[src/rtl/key_conditioner_pkg.sv]
// Shared FSM state encodings, default timing constants and counter sizing for the key conditioner.
package key_conditioner_pkg;

    localparam logic [2:0] ST_IDLE  = 3'd0;
    localparam logic [2:0] ST_DEB_P = 3'd1;
    localparam logic [2:0] ST_HOLD  = 3'd2;
    localparam logic [2:0] ST_RPT   = 3'd3;
    localparam logic [2:0] ST_DEB_R = 3'd4;

    localparam int unsigned DEF_DEBOUNCE_CYC = 500000;
    localparam int unsigned DEF_REPEAT_DELAY = 25000000;
    localparam int unsigned DEF_REPEAT_RATE  = 5000000;

    // Counter width covering the longest interval any state has to time.
    function automatic int unsigned cnt_width(input int unsigned a, input int unsigned b,
                                              input int unsigned c);
        int unsigned m;
        m = a;
        if (b > m) m = b;
        if (c > m) m = c;
        return 32'($clog2(m));
    endfunction

endpackage

[src/rtl/key_channel.sv]
// One key: two-flop synchroniser, debounce/auto-repeat FSM and registered press/step/held outputs.
module key_channel
    import key_conditioner_pkg::*;
#(
    parameter int unsigned DEBOUNCE_CYC = DEF_DEBOUNCE_CYC,
    parameter int unsigned REPEAT_DELAY = DEF_REPEAT_DELAY,
    parameter int unsigned REPEAT_RATE  = DEF_REPEAT_RATE
) (
    input  logic clk,
    input  logic rst_n,
    input  logic key,
    output logic press,
    output logic step,
    output logic held
);

    localparam int unsigned CNT_W = cnt_width(DEBOUNCE_CYC, REPEAT_DELAY, REPEAT_RATE);
    localparam logic [CNT_W-1:0] DEB_LAST   = CNT_W'(DEBOUNCE_CYC - 1);
    localparam logic [CNT_W-1:0] DELAY_LAST = CNT_W'(REPEAT_DELAY - 1);
    localparam logic [CNT_W-1:0] RATE_LAST  = CNT_W'(REPEAT_RATE - 1);

    logic [1:0]       sync;
    logic             s;
    logic [2:0]       state;
    logic [2:0]       state_nxt;
    logic [CNT_W-1:0] cnt;
    logic [CNT_W-1:0] cnt_nxt;
    logic             cnt_clr;
    logic             press_nxt;
    logic             step_nxt;
    logic             held_nxt;

    assign s = sync[1];

    always_ff @(posedge clk or negedge rst_n) begin
        if (!rst_n) begin
            sync  <= 2'b11;
            state <= ST_IDLE;
            cnt   <= '0;
            press <= 1'b0;
            step  <= 1'b0;
            held  <= 1'b0;
        end else begin
            sync  <= {sync[0], key};
            state <= state_nxt;
            cnt   <= cnt_nxt;
            press <= press_nxt;
            step  <= step_nxt;
            held  <= held_nxt;
        end
    end

    // A level change on s always takes priority over a timer expiry, so release beats repeat.
    always_comb begin
        state_nxt = state;
        cnt_clr   = 1'b0;
        press_nxt = 1'b0;
        step_nxt  = 1'b0;
        case (state)
            ST_IDLE: begin
                if (!s) state_nxt = ST_DEB_P;
            end
            ST_DEB_P: begin
                if (s) begin
                    state_nxt = ST_IDLE;
                end else if (cnt == DEB_LAST) begin
                    state_nxt = ST_HOLD;
                    press_nxt = 1'b1;
                    step_nxt  = 1'b1;
                end
            end
            ST_HOLD: begin
                if (s) begin
                    state_nxt = ST_DEB_R;
                end else if (cnt == DELAY_LAST) begin
                    state_nxt = ST_RPT;
                    step_nxt  = 1'b1;
                end
            end
            ST_RPT: begin
                if (s) begin
                    state_nxt = ST_DEB_R;
                end else if (cnt == RATE_LAST) begin
                    step_nxt = 1'b1;
                    cnt_clr  = 1'b1;
                end
            end
            ST_DEB_R: begin
                if (!s) begin
                    state_nxt = ST_HOLD;
                end else if (cnt == DEB_LAST) begin
                    state_nxt = ST_IDLE;
                end
            end
            default: state_nxt = ST_IDLE;
        endcase

        // IDLE parks the counter at zero so it never free-runs.
        if ((state_nxt != state) || cnt_clr || (state == ST_IDLE)) begin
            cnt_nxt = '0;
        end else begin
            cnt_nxt = cnt + CNT_W'(1);
        end

        held_nxt = state_nxt inside {ST_HOLD, ST_RPT, ST_DEB_R};
    end

endmodule

[src/rtl/key_conditioner.sv]
// Three independent key channels turning raw DE2 push-buttons into press/step/held signals.
module key_conditioner
    import key_conditioner_pkg::*;
#(
    parameter int unsigned DEBOUNCE_CYC = DEF_DEBOUNCE_CYC,
    parameter int unsigned REPEAT_DELAY = DEF_REPEAT_DELAY,
    parameter int unsigned REPEAT_RATE  = DEF_REPEAT_RATE
) (
    input  logic CLK,
    input  logic RSTN,
    input  logic KEY3,
    input  logic KEY2,
    input  logic KEY1,
    output logic PRESS3,
    output logic PRESS2,
    output logic PRESS1,
    output logic STEP3,
    output logic STEP2,
    output logic STEP1,
    output logic HELD3,
    output logic HELD2,
    output logic HELD1
);

    key_channel #(
        .DEBOUNCE_CYC(DEBOUNCE_CYC),
        .REPEAT_DELAY(REPEAT_DELAY),
        .REPEAT_RATE (REPEAT_RATE)
    ) u_ch1 (
        .clk  (CLK),
        .rst_n(RSTN),
        .key  (KEY1),
        .press(PRESS1),
        .step (STEP1),
        .held (HELD1)
    );

    key_channel #(
        .DEBOUNCE_CYC(DEBOUNCE_CYC),
        .REPEAT_DELAY(REPEAT_DELAY),
        .REPEAT_RATE (REPEAT_RATE)
    ) u_ch2 (
        .clk  (CLK),
        .rst_n(RSTN),
        .key  (KEY2),
        .press(PRESS2),
        .step (STEP2),
        .held (HELD2)
    );

    key_channel #(
        .DEBOUNCE_CYC(DEBOUNCE_CYC),
        .REPEAT_DELAY(REPEAT_DELAY),
        .REPEAT_RATE (REPEAT_RATE)
    ) u_ch3 (
        .clk  (CLK),
        .rst_n(RSTN),
        .key  (KEY3),
        .press(PRESS3),
        .step (STEP3),
        .held (HELD3)
    );

endmodule

[config.mk]
export PLATFORM = asap7
export DESIGN_NAME = key_conditioner
export DESIGN_NICKNAME = d
export VERILOG_FILES = /design/src/rtl/key_conditioner_pkg.sv /design/src/rtl/key_channel.sv /design/src/rtl/key_conditioner.sv
export SDC_FILE = /design/constraint.sdc
export NUM_CORES = 1
export LEC_CHECK = 0
export BUFFER_PORTS_ARGS = -buffer_cell BUFx2_ASAP7_75t_R
export CORE_UTILIZATION = 45
export CORNER = BC
export CTS_BUF_LIST = BUFx8_ASAP7_75t_R BUFx16f_ASAP7_75t_R
export CTS_CLUSTER_DIAMETER = 15
export DETAILED_ROUTE_END_ITERATION = 8
export PLACE_DENSITY = 0.72
export SLEW_MARGIN = 20
export SYNTH_ARGS = -nofsm -noshare
export SYNTH_HDL_FRONTEND = slang
export SYNTH_HIERARCHICAL = 1
export SYNTH_MINIMUM_KEEP_SIZE = 0
export SYNTH_SLANG_ARGS = --single-unit
[constraint.sdc]
# times in ps, capacitances in fF
create_clock -name CLK -period 480 [get_ports CLK]
set_input_delay 48 -clock CLK [delete_from_list [all_inputs] [get_ports CLK]]
set_output_delay 48 -clock CLK [all_outputs]
set_load 2 [all_outputs]
==> flow_results.xml, run 1 <==
<?xml version="1.0" encoding="UTF-8"?>
<metrics>
  <group name="synth">
    <metric name="yosys_warnings" unit="">35</metric>
    <metric name="synth-main-ff-cell" unit="">DFFASRHQNx1_ASAP7_75t_R</metric>
    <metric name="share_of_the_yosys_chip_area_belonging_to_registers" unit="%">46.76</metric>
    <metric name="netlist_area" unit="um2">80.26</metric>
    <metric name="netlist_instances" unit="">546</metric>
    <metric name="synth_seq_cells" unit="">99</metric>
    <metric name="syn-mean-instance-area" unit="um2">0.1470</metric>
    <metric name="synth.distinct_cells" unit="">34</metric>
    <metric name="async_flop_share" unit="%">100.0</metric>
  </group>
  <group name="floorplan">
    <metric name="io_pins" unit="">14</metric>
    <metric name="floorplan.die_area" unit="um2">235.8</metric>
    <metric name="die_width" unit="um">15.36</metric>
    <metric name="core.rowCount" unit="">49</metric>
    <metric name="die-height" unit="um">15.36</metric>
    <metric name="starting_utilization_of_the_core_area" unit="%">45.67</metric>
    <metric name="floorplan.core_area" unit="um2">175.7</metric>
  </group>
  <group name="cts">
    <metric name="hold_buffers" unit="">0</metric>
    <metric name="cts-root-buf" unit="">BUFx8_ASAP7_75t_R</metric>
    <metric name="clkSinkCount" unit="">99</metric>
    <metric name="worst_skew_pair_latency" unit="ps">43</metric>
    <metric name="cts_max_path_buffers" unit="">2</metric>
    <metric name="cts_post_setup_buffers_inserted" unit="">0</metric>
    <metric name="cts-buffers-inserted" unit="">9</metric>
    <metric name="clkTransAtPathRegs" unit="ps">15</metric>
    <metric name="cts_tree" unit="">done</metric>
    <metric name="htree_levels" unit="">3</metric>
    <metric name="post_cts.resized_instances" unit="">0</metric>
  </group>
  <group name="worst_setup_path">
    <metric name="critical_path_class" unit="">flip-flop to flip-flop</metric>
    <metric name="timing.critical_path.cells" unit="">OR5x1, OR4x1, OR3x1, OR3x1, XOR2x2, AND2x2</metric>
    <metric name="worst_setup_path_start_kind" unit="">flip-flop</metric>
    <metric name="critPathLaunch" unit="">u_ch3/cnt[0]</metric>
    <metric name="crit_path_max_incr_delay" unit="ps">59</metric>
    <metric name="reg2reg_from" unit="">u_ch3/cnt[0]</metric>
    <metric name="worst_endpoint_required_time" unit="ps">508</metric>
    <metric name="crit_path_frequent_cell" unit="">OR3x1_ASAP7_75t_R</metric>
    <metric name="worst_path_max_delay_cell" unit="">OR5x1_ASAP7_75t_R</metric>
    <metric name="cp-end-kind" unit="">flip-flop</metric>
    <metric name="crit_path_max_fanout" unit="">9</metric>
    <metric name="worst_ep_arrival_time" unit="ps">323</metric>
  </group>
  <group name="power_and_ir_drop">
    <metric name="power_report.internal_total" unit="uW">290.0</metric>
    <metric name="netSwitchingPower" unit="uW">147.7</metric>
    <metric name="irDropWorstVdd" unit="mV">1.612</metric>
    <metric name="clkPwrFrac" unit="%">48.7</metric>
    <metric name="pwr_density_cell" unit="nW/um2">4974</metric>
    <metric name="p_leak" unit="nW">39.36</metric>
    <metric name="power.combinational.fraction" unit="%">9.4</metric>
    <metric name="sequentialPowerShare" unit="%">41.9</metric>
    <metric name="swShare" unit="%">33.74</metric>
  </group>
  <group name="timing">
    <metric name="period_minus_slack" unit="ps">294.8</metric>
    <metric name="final_cycle_share" unit="%">61.41</metric>
    <metric name="final_layout_worst_hold_slack" unit="ps">3.932</metric>
    <metric name="fin_setup_tns" unit="ps">0</metric>
    <metric name="timing.slew.headroom" unit="%">46.89</metric>
    <metric name="clock.fmax" unit="MHz">3393</metric>
    <metric name="setup_viol_count_final" unit="">0</metric>
    <metric name="worstMarginPinSlew" unit="ps">170.0</metric>
    <metric name="timing_max_transition_violations_final" unit="">0</metric>
    <metric name="final-hold-violation-count" unit="">0</metric>
    <metric name="finClkSkew" unit="ps">3.506</metric>
    <metric name="rsz_0062_raised_after_global_routing" unit="">no</metric>
  </group>
  <group name="placement">
    <metric name="placedCellCount" unit="">725</metric>
    <metric name="dp_hpwl" unit="um">1002</metric>
    <metric name="final_wtd_congestion" unit="">0.5820</metric>
    <metric name="port_buffers" unit="">13</metric>
  </group>
  <group name="worst_hold_path">
    <metric name="hold_path_startpoint" unit="">KEY1</metric>
    <metric name="hold_path_class" unit="">input pin to flip-flop</metric>
  </group>
  <group name="cells_and_area">
    <metric name="layout.cells.non_filler" unit="">741</metric>
    <metric name="fillers" unit="">882</metric>
    <metric name="area_of_the_multi_input_gates" unit="um2">37.88</metric>
    <metric name="insertedDiodeCount" unit="">0</metric>
    <metric name="regArea" unit="um2">37.53</metric>
    <metric name="syn2layout_area_growth" unit="%">9.646</metric>
    <metric name="final_layout_size_suffix_gt1_share" unit="%">16.95</metric>
    <metric name="finalNetCount" unit="">643</metric>
  </group>
  <group name="global_routing">
    <metric name="grt_use_total" unit="%">7.535</metric>
    <metric name="grt_max_degree" unit="">47</metric>
    <metric name="globalRoute.totalOverflow" unit="">0</metric>
    <metric name="grt_pass1_wl" unit="um">2338</metric>
    <metric name="grt_pass1_vias" unit="">4993</metric>
  </group>
  <group name="drt">
    <metric name="first_iter_violations" unit="">144</metric>
    <metric name="dr.pass1.iters" unit="">4</metric>
    <metric name="wirelength" unit="um">1395</metric>
    <metric name="detail_route.vias_per_cell" unit="">7.507</metric>
    <metric name="ant_nets" unit="">0</metric>
    <metric name="m3WireLength" unit="um">719</metric>
    <metric name="m4_wl" unit="um">108</metric>
    <metric name="top_layer_used" unit="">M5</metric>
    <metric name="route.layer.m2.wl" unit="um">538</metric>
    <metric name="dr_wl_cell" unit="um">1.883</metric>
    <metric name="drc" unit="">0</metric>
    <metric name="via_count" unit="">5563</metric>
  </group>
  <group name="outcome">
    <metric name="status" unit="">complete, no violations</metric>
  </group>
  <group name="run">
    <metric name="maxCapViolCount" unit="">0</metric>
  </group>
</metrics>
-- Yosys cell counts (18+ instances only) --
| cell type | n | area, um2 |
|---|---|---|
| DFFASRHQNx1_ASAP7_75t_R | 99 | 37.53 |
| AND4x1_ASAP7_75t_R | 48 | 4.899 |
| NAND2x1_ASAP7_75t_R | 48 | 4.199 |
| INVx1_ASAP7_75t_R | 45 | 1.968 |
| OR3x1_ASAP7_75t_R | 42 | 3.674 |
| AND3x1_ASAP7_75t_R | 35 | 3.062 |
| AND5x1_ASAP7_75t_R | 24 | 2.799 |
| OAI21x1_ASAP7_75t_R | 23 | 2.683 |
| OR2x2_ASAP7_75t_R | 22 | 1.925 |
| OR4x1_ASAP7_75t_R | 22 | 2.245 |
| BUFx2_ASAP7_75t_R | 21 | 1.531 |
| XOR2x2_ASAP7_75t_R | 18 | 2.887 |
-- power by group through the flow --
stage                     Clock, mW  Combinational [mW]  Sequential, mW
after floorplan                   0              0.0349           0.187
after global placement            0              0.0403           0.188
after detailed placement          0              0.0408           0.188
after CTS                     0.217              0.0409           0.183
after global routing          0.225              0.0439           0.184
final                         0.213              0.0412           0.183
-- routing by layer --
layer  global-route usage [%]  up-vias
M1                          -     2041
M2                      18.20     3160
M3                      15.02      336
M4                      1.380       26
M5                      2.303        0
M6                          0        0
M7                          0        -
-- state kept, by name (all words and copies together), names as in the netlist --
name,count
u_ch1/cnt,25
u_ch2/cnt,25
u_ch3/cnt,25
u_ch1/state,3
u_ch2/state,3
u_ch3/state,3
u_ch1/sync,2
u_ch2/sync,2
u_ch3/sync,2
u_ch1/held,1
u_ch1/press,1
u_ch1/step,1
u_ch2/held,1
u_ch2/press,1
u_ch2/step,1
u_ch3/held,1
u_ch3/press,1
u_ch3/step,1
-- layout make-up --
class / count / share of cell area (%)
clock buffers: 10 / 1.988
clock inverters: 6 / 0.5467
inverters: 45 / 2.237
multi-input cells: 368 / 43.04
flip-flops and latches: 99 / 42.64
well taps: 98 / 3.247
tie cells: 99 / 4.920
repair buffers: 16 / 1.375
-- path summary, 6_finish.rpt --
check,endpoint,slack (ps),cells after the start
max,u_ch3/cnt[24],185,6
min,u_ch1/sync[0],4,1
max reg2reg,u_ch3/cnt[24],185,6
min reg2reg,u_ch3/sync[1],31,1
max in group asynchronous,u_ch2/sync[1],343,2
min in group asynchronous,u_ch2/state[1],30,1
-- metrics by stage --
step / setup slack (ps) / cell area [um2] / power, mW / util [%]
finish: 185.2 / 88.00 / 0.4377 / 50.07
floorplan: 211.8 / 84.46 / 0.2215 / -
detailed placement: 191.3 / 85.77 / 0.2288 / 48.81
global route: 180.2 / 88.00 / 0.4522 / 50.07
global placement: 194.0 / 85.77 / 0.2282 / 48.81
CTS: 188.6 / 88.00 / 0.4410 / 50.07
-- worst max-delay path, delay by kind of cell (launching register included) --
kind	cells	cell delay [ps]
simple gates	5	195
flops	1	57
xor+xnor	1	25
-- kinds of logic after synthesis --
kind of cell / synth area share [%]
buf+inv: 5.886
flops: 46.76
xor+xnor: 4.614
simple gates: 35.77
other cells: 0.1635
compound gates: 6.812
-- layout by cell type (no fill, tap or decap), types with 2 or more instances in the layout --
cell type / Yosys / final
AND2x2_ASAP7_75t_R: 15 / 15
AND3x1_ASAP7_75t_R: 35 / 35
AND3x2_ASAP7_75t_R: 4 / 4
AND4x1_ASAP7_75t_R: 48 / 48
AND5x1_ASAP7_75t_R: 24 / 24
AO21x1_ASAP7_75t_R: 12 / 12
AOI21x1_ASAP7_75t_R: 4 / 4
AOI221x1_ASAP7_75t_R: 2 / 2
BUFx2_ASAP7_75t_R: 21 / 13
BUFx3_ASAP7_75t_R: 4 / 3
BUFx8_ASAP7_75t_R: 0 / 10
DFFASRHQNx1_ASAP7_75t_R: 99 / 99
INVx1_ASAP7_75t_R: 45 / 46
INVx4_ASAP7_75t_R: 0 / 2
INVx5_ASAP7_75t_R: 0 / 2
NAND2x1_ASAP7_75t_R: 48 / 48
NOR2x1_ASAP7_75t_R: 14 / 14
NOR3x1_ASAP7_75t_R: 3 / 3
OA211x2_ASAP7_75t_R: 3 / 3
OAI21x1_ASAP7_75t_R: 23 / 23
OR2x2_ASAP7_75t_R: 22 / 22
OR3x1_ASAP7_75t_R: 42 / 42
OR3x2_ASAP7_75t_R: 3 / 3
OR3x4_ASAP7_75t_R: 3 / 3
OR4x1_ASAP7_75t_R: 22 / 22
OR4x2_ASAP7_75t_R: 2 / 2
OR5x1_ASAP7_75t_R: 11 / 11
TIEHIx1_ASAP7_75t_R: 3 / 99
XNOR2x2_ASAP7_75t_R: 4 / 4
XOR2x2_ASAP7_75t_R: 18 / 18
Note: power is estimated with default switching activity, not from simulation.
==> inputs of run 2 (changes only) <==
Settings changed: ABC_AREA from default to 1, PLACE_DENSITY 0.72 to 0.74.
Clock period 480 ps to 260 ps, I/O delays scaled along.
==> run 2 against run 1 <==
Effect of this change:
- the flow now finishes with violations (negative hold slack)
- routed wire length increased by 6.5%
- hold slack got worse by 6.4 ps
- sequential power increased by 85%
- clock-buffer cell count increased by 1
- critical path type unchanged
==> flow_results.xml, run 2 <==
<?xml version="1.0" encoding="UTF-8"?>
<metrics>
  <group name="cts">
    <metric name="cts_max_path_buffers" unit="">2</metric>
    <metric name="cts_tree" unit="">done</metric>
    <metric name="cts-buffers-inserted" unit="">9</metric>
    <metric name="htree_levels" unit="">3</metric>
    <metric name="cts_post_setup_buffers_inserted" unit="">0</metric>
    <metric name="clkTransAtPathRegs" unit="ps">15</metric>
    <metric name="cts-root-buf" unit="">BUFx8_ASAP7_75t_R</metric>
    <metric name="worst_skew_pair_latency" unit="ps">43</metric>
    <metric name="clkSinkCount" unit="">99</metric>
  </group>
  <group name="placement">
    <metric name="final_wtd_congestion" unit="">0.5639</metric>
    <metric name="pre_cts_slack" unit="ps">15.61</metric>
    <metric name="post_dp_cell_area" unit="um2">113.6</metric>
    <metric name="port_buffers" unit="">13</metric>
    <metric name="dp_hpwl" unit="um">1189</metric>
    <metric name="placedCellCount" unit="">990</metric>
  </group>
  <group name="timing">
    <metric name="rsz_0062_raised_after_global_routing" unit="">no</metric>
    <metric name="clock.fmax" unit="MHz">4021</metric>
    <metric name="postLayoutSetupSlackWorst" unit="ps">11.29</metric>
    <metric name="final_cycle_share" unit="%">95.66</metric>
    <metric name="fin_setup_tns" unit="ps">0</metric>
    <metric name="timing_max_transition_violations_final" unit="">0</metric>
    <metric name="final-hold-violation-count" unit="">4</metric>
    <metric name="period_minus_slack" unit="ps">248.7</metric>
    <metric name="finClkSkew" unit="ps">3.242</metric>
    <metric name="final_layout_worst_hold_slack" unit="ps">-2.455</metric>
    <metric name="worstMarginPinSlew" unit="ps">123.1</metric>
    <metric name="setup_viol_count_final" unit="">0</metric>
    <metric name="timing.slew.headroom" unit="%">61.54</metric>
  </group>
  <group name="global_routing">
    <metric name="grt_max_degree" unit="">35</metric>
    <metric name="grt_pass1_vias" unit="">5710</metric>
    <metric name="globalRoute.totalOverflow" unit="">0</metric>
    <metric name="grt_pass1_wl" unit="um">2536</metric>
    <metric name="grt_use_total" unit="%">6.411</metric>
  </group>
  <group name="cells_and_area">
    <metric name="layout_commonest_cell" unit="">INVx1_ASAP7_75t_R</metric>
    <metric name="biggestRegsByFlops" unit="">u_ch1/cnt x25, u_ch2/cnt x25, u_ch3/cnt x25</metric>
    <metric name="layout.cell_area.non_filler" unit="um2">116.4</metric>
    <metric name="finalNetCount" unit="">900</metric>
    <metric name="layout.cells.non_filler" unit="">1012</metric>
    <metric name="final_layout_size_suffix_gt1_share" unit="%">28.89</metric>
    <metric name="insertedDiodeCount" unit="">0</metric>
    <metric name="syn2layout_area_growth" unit="%">11.29</metric>
    <metric name="most-common-layout-cells" unit="">INVx1_ASAP7_75t_R (112), NOR2x1_ASAP7_75t_R (107), NAND2x1_ASAP7_75t_R (101)</metric>
  </group>
  <group name="drt">
    <metric name="drc" unit="">0</metric>
    <metric name="m4_wl" unit="um">66</metric>
    <metric name="dr.pass1.iters" unit="">3</metric>
    <metric name="first_iter_violations" unit="">86</metric>
    <metric name="detail_route.vias_per_cell" unit="">5.940</metric>
    <metric name="route.layer.m2.wl" unit="um">616</metric>
    <metric name="wirelength" unit="um">1486</metric>
    <metric name="via_count" unit="">6011</metric>
    <metric name="dr_wl_cell" unit="um">1.468</metric>
    <metric name="m3WireLength" unit="um">778</metric>
    <metric name="ant_nets" unit="">0</metric>
  </group>
  <group name="synth">
    <metric name="yosys_warnings" unit="">35</metric>
    <metric name="synth_most_common_cell" unit="">INVx1_ASAP7_75t_R</metric>
    <metric name="synth-main-ff-cell" unit="">DFFASRHQNx1_ASAP7_75t_R</metric>
    <metric name="cells_taking_the_most_area_after_synthesis" unit="">DFFASRHQNx1_ASAP7_75t_R (36%), NOR2x2_ASAP7_75t_R (10%), NOR2x1_ASAP7_75t_R (8.9%)</metric>
    <metric name="netlist_instances" unit="">752</metric>
    <metric name="netlist_top_cells_count" unit="">INVx1_ASAP7_75t_R (112), NOR2x1_ASAP7_75t_R (107), NAND2x1_ASAP7_75t_R (101), DFFASRHQNx1_ASAP7_75t_R (99), NOR2x2_ASAP7_75t_R (74)</metric>
    <metric name="synth.distinct_cells" unit="">32</metric>
    <metric name="yosysTopAreaCellShare" unit="%">35.87</metric>
    <metric name="async_flop_share" unit="%">100.0</metric>
    <metric name="share_of_the_yosys_chip_area_belonging_to_registers" unit="%">35.87</metric>
    <metric name="netlist_area" unit="um2">104.6</metric>
    <metric name="synth_largest_area_cell" unit="">DFFASRHQNx1_ASAP7_75t_R</metric>
    <metric name="synth_seq_cells" unit="">99</metric>
    <metric name="syn-mean-instance-area" unit="um2">0.1391</metric>
  </group>
  <group name="floorplan">
    <metric name="starting_utilization_of_the_core_area" unit="%">45.60</metric>
    <metric name="die-height" unit="um">17.25</metric>
    <metric name="core.rowCount" unit="">56</metric>
    <metric name="io_pins" unit="">14</metric>
    <metric name="die_width" unit="um">17.25</metric>
    <metric name="floorplan.die_area" unit="um2">297.4</metric>
    <metric name="floorplan.core_area" unit="um2">229.4</metric>
  </group>
  <group name="worst_hold_path">
    <metric name="hold_path_class" unit="">input pin to asynchronous set/reset pin</metric>
  </group>
  <group name="worst_setup_path">
    <metric name="crit_path_max_fanout" unit="">16</metric>
    <metric name="reg2reg_from" unit="">u_ch2/cnt[0]</metric>
    <metric name="reg2reg_setup_slack" unit="ps">11</metric>
    <metric name="worst_endpoint_required_time" unit="ps">288</metric>
    <metric name="r2r_end" unit="">u_ch2/cnt[17]</metric>
    <metric name="rr_worst_depth" unit="">10</metric>
    <metric name="worst_setup_path_start_kind" unit="">flip-flop</metric>
    <metric name="cp-end-kind" unit="">flip-flop</metric>
    <metric name="worst_ep_arrival_time" unit="ps">277</metric>
    <metric name="critical_path_class" unit="">flip-flop to flip-flop</metric>
  </group>
  <group name="outcome">
    <metric name="status" unit="">finished, violations left</metric>
    <metric name="violations" unit="">negative hold slack</metric>
  </group>
  <group name="power_and_ir_drop">
    <metric name="p_total" unit="uW">868.6</metric>
    <metric name="p_leak" unit="nW">58.99</metric>
    <metric name="pwr_density_cell" unit="nW/um2">7461</metric>
    <metric name="irDropWorstVdd" unit="mV">3.310</metric>
  </group>
  <group name="run">
    <metric name="maxCapViolCount" unit="">0</metric>
  </group>
</metrics>
==> run 2: stage by stage <==
step	utilization, %	hold slack (ps)
after floorplan	-	0.2083
after global placement	49.52	27.14
after detailed placement	49.52	27.27
after CTS	50.74	0.4173
after global routing	50.74	0.05822
final	50.74	-2.455
==> run 2: worst max path at each step <==
stage                          endpoint  cells past startpoint    startpoint  slack, ps
final                     u_ch2/cnt[17]                     10  u_ch2/cnt[0]         11
after global placement    u_ch2/cnt[24]                     10  u_ch2/cnt[0]         19
after CTS                 u_ch2/cnt[24]                     10  u_ch2/cnt[0]         12
after floorplan           u_ch1/cnt[10]                     10  u_ch1/cnt[0]         31
after global routing       u_ch3/cnt[0]                     11  u_ch3/cnt[0]          3
after detailed placement  u_ch2/cnt[24]                     10  u_ch2/cnt[0]         16
==> run 2: cell families (layout without fill, tap and decap cells) <==
| family | count (synthesis) | in the layout | synth area share, % |
|---|---|---|---|
| AOI/OAI and AO/OA | 54 | 54 | 5.659 |
| xor gates and xnor gates | 53 | 53 | 8.125 |
| buffers and inverters | 141 | 193 | 8.042 |
| DFF | 99 | 99 | 35.87 |
| other | 3 | 99 | 0.1254 |
| and+or+nand+nor | 402 | 402 | 42.17 |
==> run 2: power breakdown <==
| part | switching (mW) | total (mW) | internal, mW |
|---|---|---|---|
| Combinational | 0.0856 | 0.117 | 0.0311 |
| Sequential | 0.00805 | 0.339 | 0.331 |
| Clock | 0.209 | 0.412 | 0.203 |
| Total | 0.303 | 0.869 | 0.566 |
==> run 2: metal layers <==
layer,vias to the layer above,track usage (%),share of wire (%)
M7,-,0,0
M6,0,0,0
M5,0,1.596,1.6
M4,18,1.072,4.4
M3,154,13.73,52
M2,3396,14.66,41
M1,2443,-,-
==> run 2: cell type report <==
| class | instances | area [um2] |
|---|---|---|
| clock inverters | 5 | 0.4374 |
| inverters | 128 | 6.036 |
| repair buffers | 49 | 4.359 |
| fillers | 1174 | 113.0 |
| tie cells | 99 | 4.330 |
| clock buffers | 11 | 1.925 |
| well taps | 112 | 3.266 |
| multi-input cells | 509 | 58.54 |
| flip-flops and latches | 99 | 37.53 |
==> run 2: critical path: stages (launching register included) <==
cell	delay (ps)
DFFASRHQNx1_ASAP7_75t_R	53
NOR2x2_ASAP7_75t_R	17
NAND3x2_ASAP7_75t_R	24
NOR2x1_ASAP7_75t_R	16
AND2x2_ASAP7_75t_R	23
NAND3x1_ASAP7_75t_R	18
OAI21x1_ASAP7_75t_R	12
NOR2x1_ASAP7_75t_R	13
NAND2x2_ASAP7_75t_R	11
BUFx6f_ASAP7_75t_R	28
NOR2x2_ASAP7_75t_R	10
==> run 2: repair_timing <==
item	4_1_cts	5_1_grt
setup endpoints to repair	0	0
resized for setup	0	0
hold endpoints to repair	3	0
hold buffers	6	0
==> inputs of run 3 (changes only) <==
Settings changed: CTS_BUF_LIST BUFx8_ASAP7_75t_R BUFx16f_ASAP7_75t_R to BUFx8_ASAP7_75t_R, PLACE_DENSITY 0.74 to 0.72.
Clock period 260 ps to 230 ps, I/O delays scaled along.
==> run 3 against run 2 <==
Effect of this change:
- sequential power increased by 13%
- clock skew fell by 0.058 ps
- clock power up 8.7%
- power is 14% higher
- critical path depth is the same
- utilization grew 4.3 points
- register-to-register slack got worse by 11 ps
- critical path type unchanged
- hold slack better by 4.7 ps
- largest power group unchanged
- clock-buffer cell count fell by 1
- global-route usage rose by 0.32 points
- die area is the same
- critical endpoint is now u_ch2/cnt[8]
- combinational power rose by 38%
- the run now ends clean
==> flow_results.xml, run 3 (same netlist as run 2, synthesis figures left out) <==
<?xml version="1.0" encoding="UTF-8"?>
<metrics>
  <group name="power_and_ir_drop">
    <metric name="p_leak" unit="nW">73.73</metric>
    <metric name="power.combinational.fraction" unit="%">16.3</metric>
    <metric name="sequentialPowerShare" unit="%">38.5</metric>
    <metric name="pwr_density_cell" unit="nW/um2">7840</metric>
    <metric name="netSwitchingPower" unit="uW">348.9</metric>
    <metric name="irDropWorstVdd" unit="mV">3.610</metric>
    <metric name="swShare" unit="%">35.22</metric>
    <metric name="clkPwrFrac" unit="%">45.2</metric>
    <metric name="power_report.internal_total" unit="uW">641.6</metric>
  </group>
  <group name="placement">
    <metric name="post_dp_cell_area" unit="um2">120.0</metric>
    <metric name="dp_hpwl" unit="um">1278</metric>
    <metric name="pre_cts_slack" unit="ps">1.197</metric>
    <metric name="port_buffers" unit="">13</metric>
    <metric name="final_wtd_congestion" unit="">0.5711</metric>
  </group>
  <group name="floorplan">
    <metric name="die-height" unit="um">17.25</metric>
    <metric name="io_pins" unit="">14</metric>
    <metric name="core.rowCount" unit="">56</metric>
    <metric name="die_width" unit="um">17.25</metric>
    <metric name="starting_utilization_of_the_core_area" unit="%">45.60</metric>
    <metric name="floorplan.core_area" unit="um2">229.4</metric>
    <metric name="floorplan.die_area" unit="um2">297.4</metric>
  </group>
  <group name="worst_setup_path">
    <metric name="cp-end-kind" unit="">flip-flop</metric>
    <metric name="rr_worst_depth" unit="">10</metric>
    <metric name="worst_setup_path_start_kind" unit="">flip-flop</metric>
    <metric name="worst_ep_arrival_time" unit="ps">257</metric>
    <metric name="reg2reg_setup_slack" unit="ps">0.4</metric>
    <metric name="reg2reg_from" unit="">u_ch2/cnt[1]</metric>
    <metric name="r2r_end" unit="">u_ch2/cnt[8]</metric>
    <metric name="worst_endpoint_required_time" unit="ps">258</metric>
    <metric name="crit_path_max_fanout" unit="">6</metric>
    <metric name="critical_path_class" unit="">flip-flop to flip-flop</metric>
  </group>
  <group name="drt">
    <metric name="dr_wl_cell" unit="um">1.420</metric>
    <metric name="m4_wl" unit="um">61</metric>
    <metric name="wirelength" unit="um">1586</metric>
    <metric name="top_layer_used" unit="">M5</metric>
    <metric name="ant_nets" unit="">0</metric>
    <metric name="detail_route.vias_per_cell" unit="">5.691</metric>
    <metric name="m3WireLength" unit="um">829</metric>
    <metric name="route.layer.m2.wl" unit="um">675</metric>
    <metric name="first_iter_violations" unit="">53</metric>
    <metric name="via_count" unit="">6357</metric>
    <metric name="drc" unit="">0</metric>
    <metric name="dr.pass1.iters" unit="">4</metric>
  </group>
  <group name="timing">
    <metric name="postLayoutSetupSlackWorst" unit="ps">0.3843</metric>
    <metric name="finClkSkew" unit="ps">3.185</metric>
    <metric name="timing.slew.headroom" unit="%">60.69</metric>
    <metric name="clock.fmax" unit="MHz">4355</metric>
    <metric name="setup_viol_count_final" unit="">0</metric>
    <metric name="final-hold-violation-count" unit="">0</metric>
    <metric name="final_cycle_share" unit="%">99.83</metric>
    <metric name="fin_setup_tns" unit="ps">0</metric>
    <metric name="rsz_0062_raised_after_global_routing" unit="">yes</metric>
    <metric name="period_minus_slack" unit="ps">229.6</metric>
    <metric name="timing_max_transition_violations_final" unit="">0</metric>
    <metric name="worstMarginPinSlew" unit="ps">125.8</metric>
  </group>
  <group name="global_routing">
    <metric name="grt_use_total" unit="%">6.729</metric>
    <metric name="grt_max_degree" unit="">36</metric>
    <metric name="grt_pass1_vias" unit="">5964</metric>
    <metric name="globalRoute.totalOverflow" unit="">0</metric>
    <metric name="grt_pass1_wl" unit="um">2680</metric>
  </group>
  <group name="cts">
    <metric name="clkSinkCount" unit="">99</metric>
    <metric name="worst_skew_pair_latency" unit="ps">43</metric>
    <metric name="cts_tree" unit="">done</metric>
    <metric name="htree_levels" unit="">3</metric>
    <metric name="cts_max_path_buffers" unit="">2</metric>
    <metric name="cts-root-buf" unit="">BUFx8_ASAP7_75t_R</metric>
    <metric name="cts-buffers-inserted" unit="">9</metric>
    <metric name="clkTransAtPathRegs" unit="ps">16</metric>
  </group>
  <group name="cells_and_area">
    <metric name="layout_commonest_cell" unit="">BUFx3_ASAP7_75t_R</metric>
    <metric name="layout.cell_area.non_filler" unit="um2">126.4</metric>
    <metric name="syn2layout_area_growth" unit="%">20.78</metric>
    <metric name="insertedDiodeCount" unit="">0</metric>
    <metric name="biggestRegsByFlops" unit="">u_ch1/cnt x25, u_ch2/cnt x25, u_ch3/cnt x25</metric>
    <metric name="fillers" unit="">1220</metric>
    <metric name="most-common-layout-cells" unit="">BUFx3_ASAP7_75t_R (121), INVx1_ASAP7_75t_R (108), NOR2x1_ASAP7_75t_R (102)</metric>
    <metric name="final_layout_size_suffix_gt1_share" unit="%">37.31</metric>
    <metric name="finalNetCount" unit="">1005</metric>
  </group>
  <group name="run">
    <metric name="maxCapViolCount" unit="">0</metric>
  </group>
  <group name="worst_hold_path">
    <metric name="holdPathEnd" unit="">u_ch1/sync[0]</metric>
    <metric name="hold_path_class" unit="">input pin to flip-flop</metric>
    <metric name="hold_path_startpoint" unit="">KEY1</metric>
    <metric name="timing.hold.worst_path_depth" unit="">3</metric>
  </group>
  <group name="outcome">
    <metric name="status" unit="">complete, no violations</metric>
  </group>
</metrics>
## run 3: changes by cell type in the layout (fill, tap and decap cells not counted), sizes merged
cell / change
BUF: +104
INV: +1
## run 3: routing by layer
layer	up-vias	global-route usage, %
M7	-	0
M4	18	1.176
M2	3547	15.94
M3	139	14.06
M1	2653	-
M6	0	0
M5	0	1.502
## run 3: through the flow
step / hold slack, ps / cells / total power, mW / util (%)
floorplan: -2.792 / 848 / 0.5082 / -
global placement: 24.25 / 1063 / 0.5359 / 52.28
detailed placement: 24.22 / 1063 / 0.5362 / 52.28
CTS: 0.1468 / 1089 / 0.9843 / 53.62
global route: 0.3750 / 1117 / 1.023 / 55.07
finish: 2.268 / 1117 / 0.9906 / 55.07
## run 3: repair_timing
item,4_1_cts,5_1_grt
setup buffers,4,27
setup endpoints to repair,21,69
hold endpoints to repair,3,2
hold buffers,6,1
gates resized for setup,0,23
pin swaps,0,30
## run 3: critical path: stages, from the launching register on
cell and delay, ps:
DFFASRHQNx1_ASAP7_75t_R 49, NOR2x2_ASAP7_75t_R 15, NAND3x2_ASAP7_75t_R 24, NOR2x2_ASAP7_75t_R 15
AND2x4_ASAP7_75t_R 19, NAND3x1_ASAP7_75t_R 16, NAND3x1_ASAP7_75t_R 10, NAND2x1_ASAP7_75t_R 14
NAND2x2_ASAP7_75t_R 13, BUFx3_ASAP7_75t_R 26, NOR2x2_ASAP7_75t_R 8
## run 3: worst max-delay path by stage
stage	startpoint	end	cells after the start	slack (ps)
after floorplan	u_ch1/cnt[0]	u_ch1/cnt[10]	10	0.8
after global placement	u_ch3/cnt[2]	u_ch3/cnt[1]	11	2
after detailed placement	u_ch3/cnt[2]	u_ch3/cnt[0]	11	1
after CTS	u_ch2/cnt[2]	u_ch2/cnt[22]	10	-0.03
after global routing	u_ch1/cnt[13]	u_ch1/cnt[0]	13	-5
final	u_ch2/cnt[1]	u_ch2/cnt[8]	10	0.4
## run 3: layout make-up
cell class	instances	area, um2	share of cell area (%)
Tie cell	99	4.330	3.427
Clock inverter	6	0.4666	0.3693
Timing Repair Buffer	154	13.91	11.01
Multi-Input combinational cell	509	59.01	46.70
Clock buffer	10	1.750	1.385
Inverter	128	6.094	4.823
Tap cell	112	3.266	2.585
Sequential cell	99	37.53	29.70
## run 3: power groups by stage
stage	sequential, mW	clock [mW]	combinational [mW]
floorplan	0.393	0	0.115
detailed placement	0.392	0	0.144
finish	0.382	0.448	0.161
global placement	0.392	0	0.144
CTS	0.382	0.455	0.147
global route	0.382	0.472	0.169
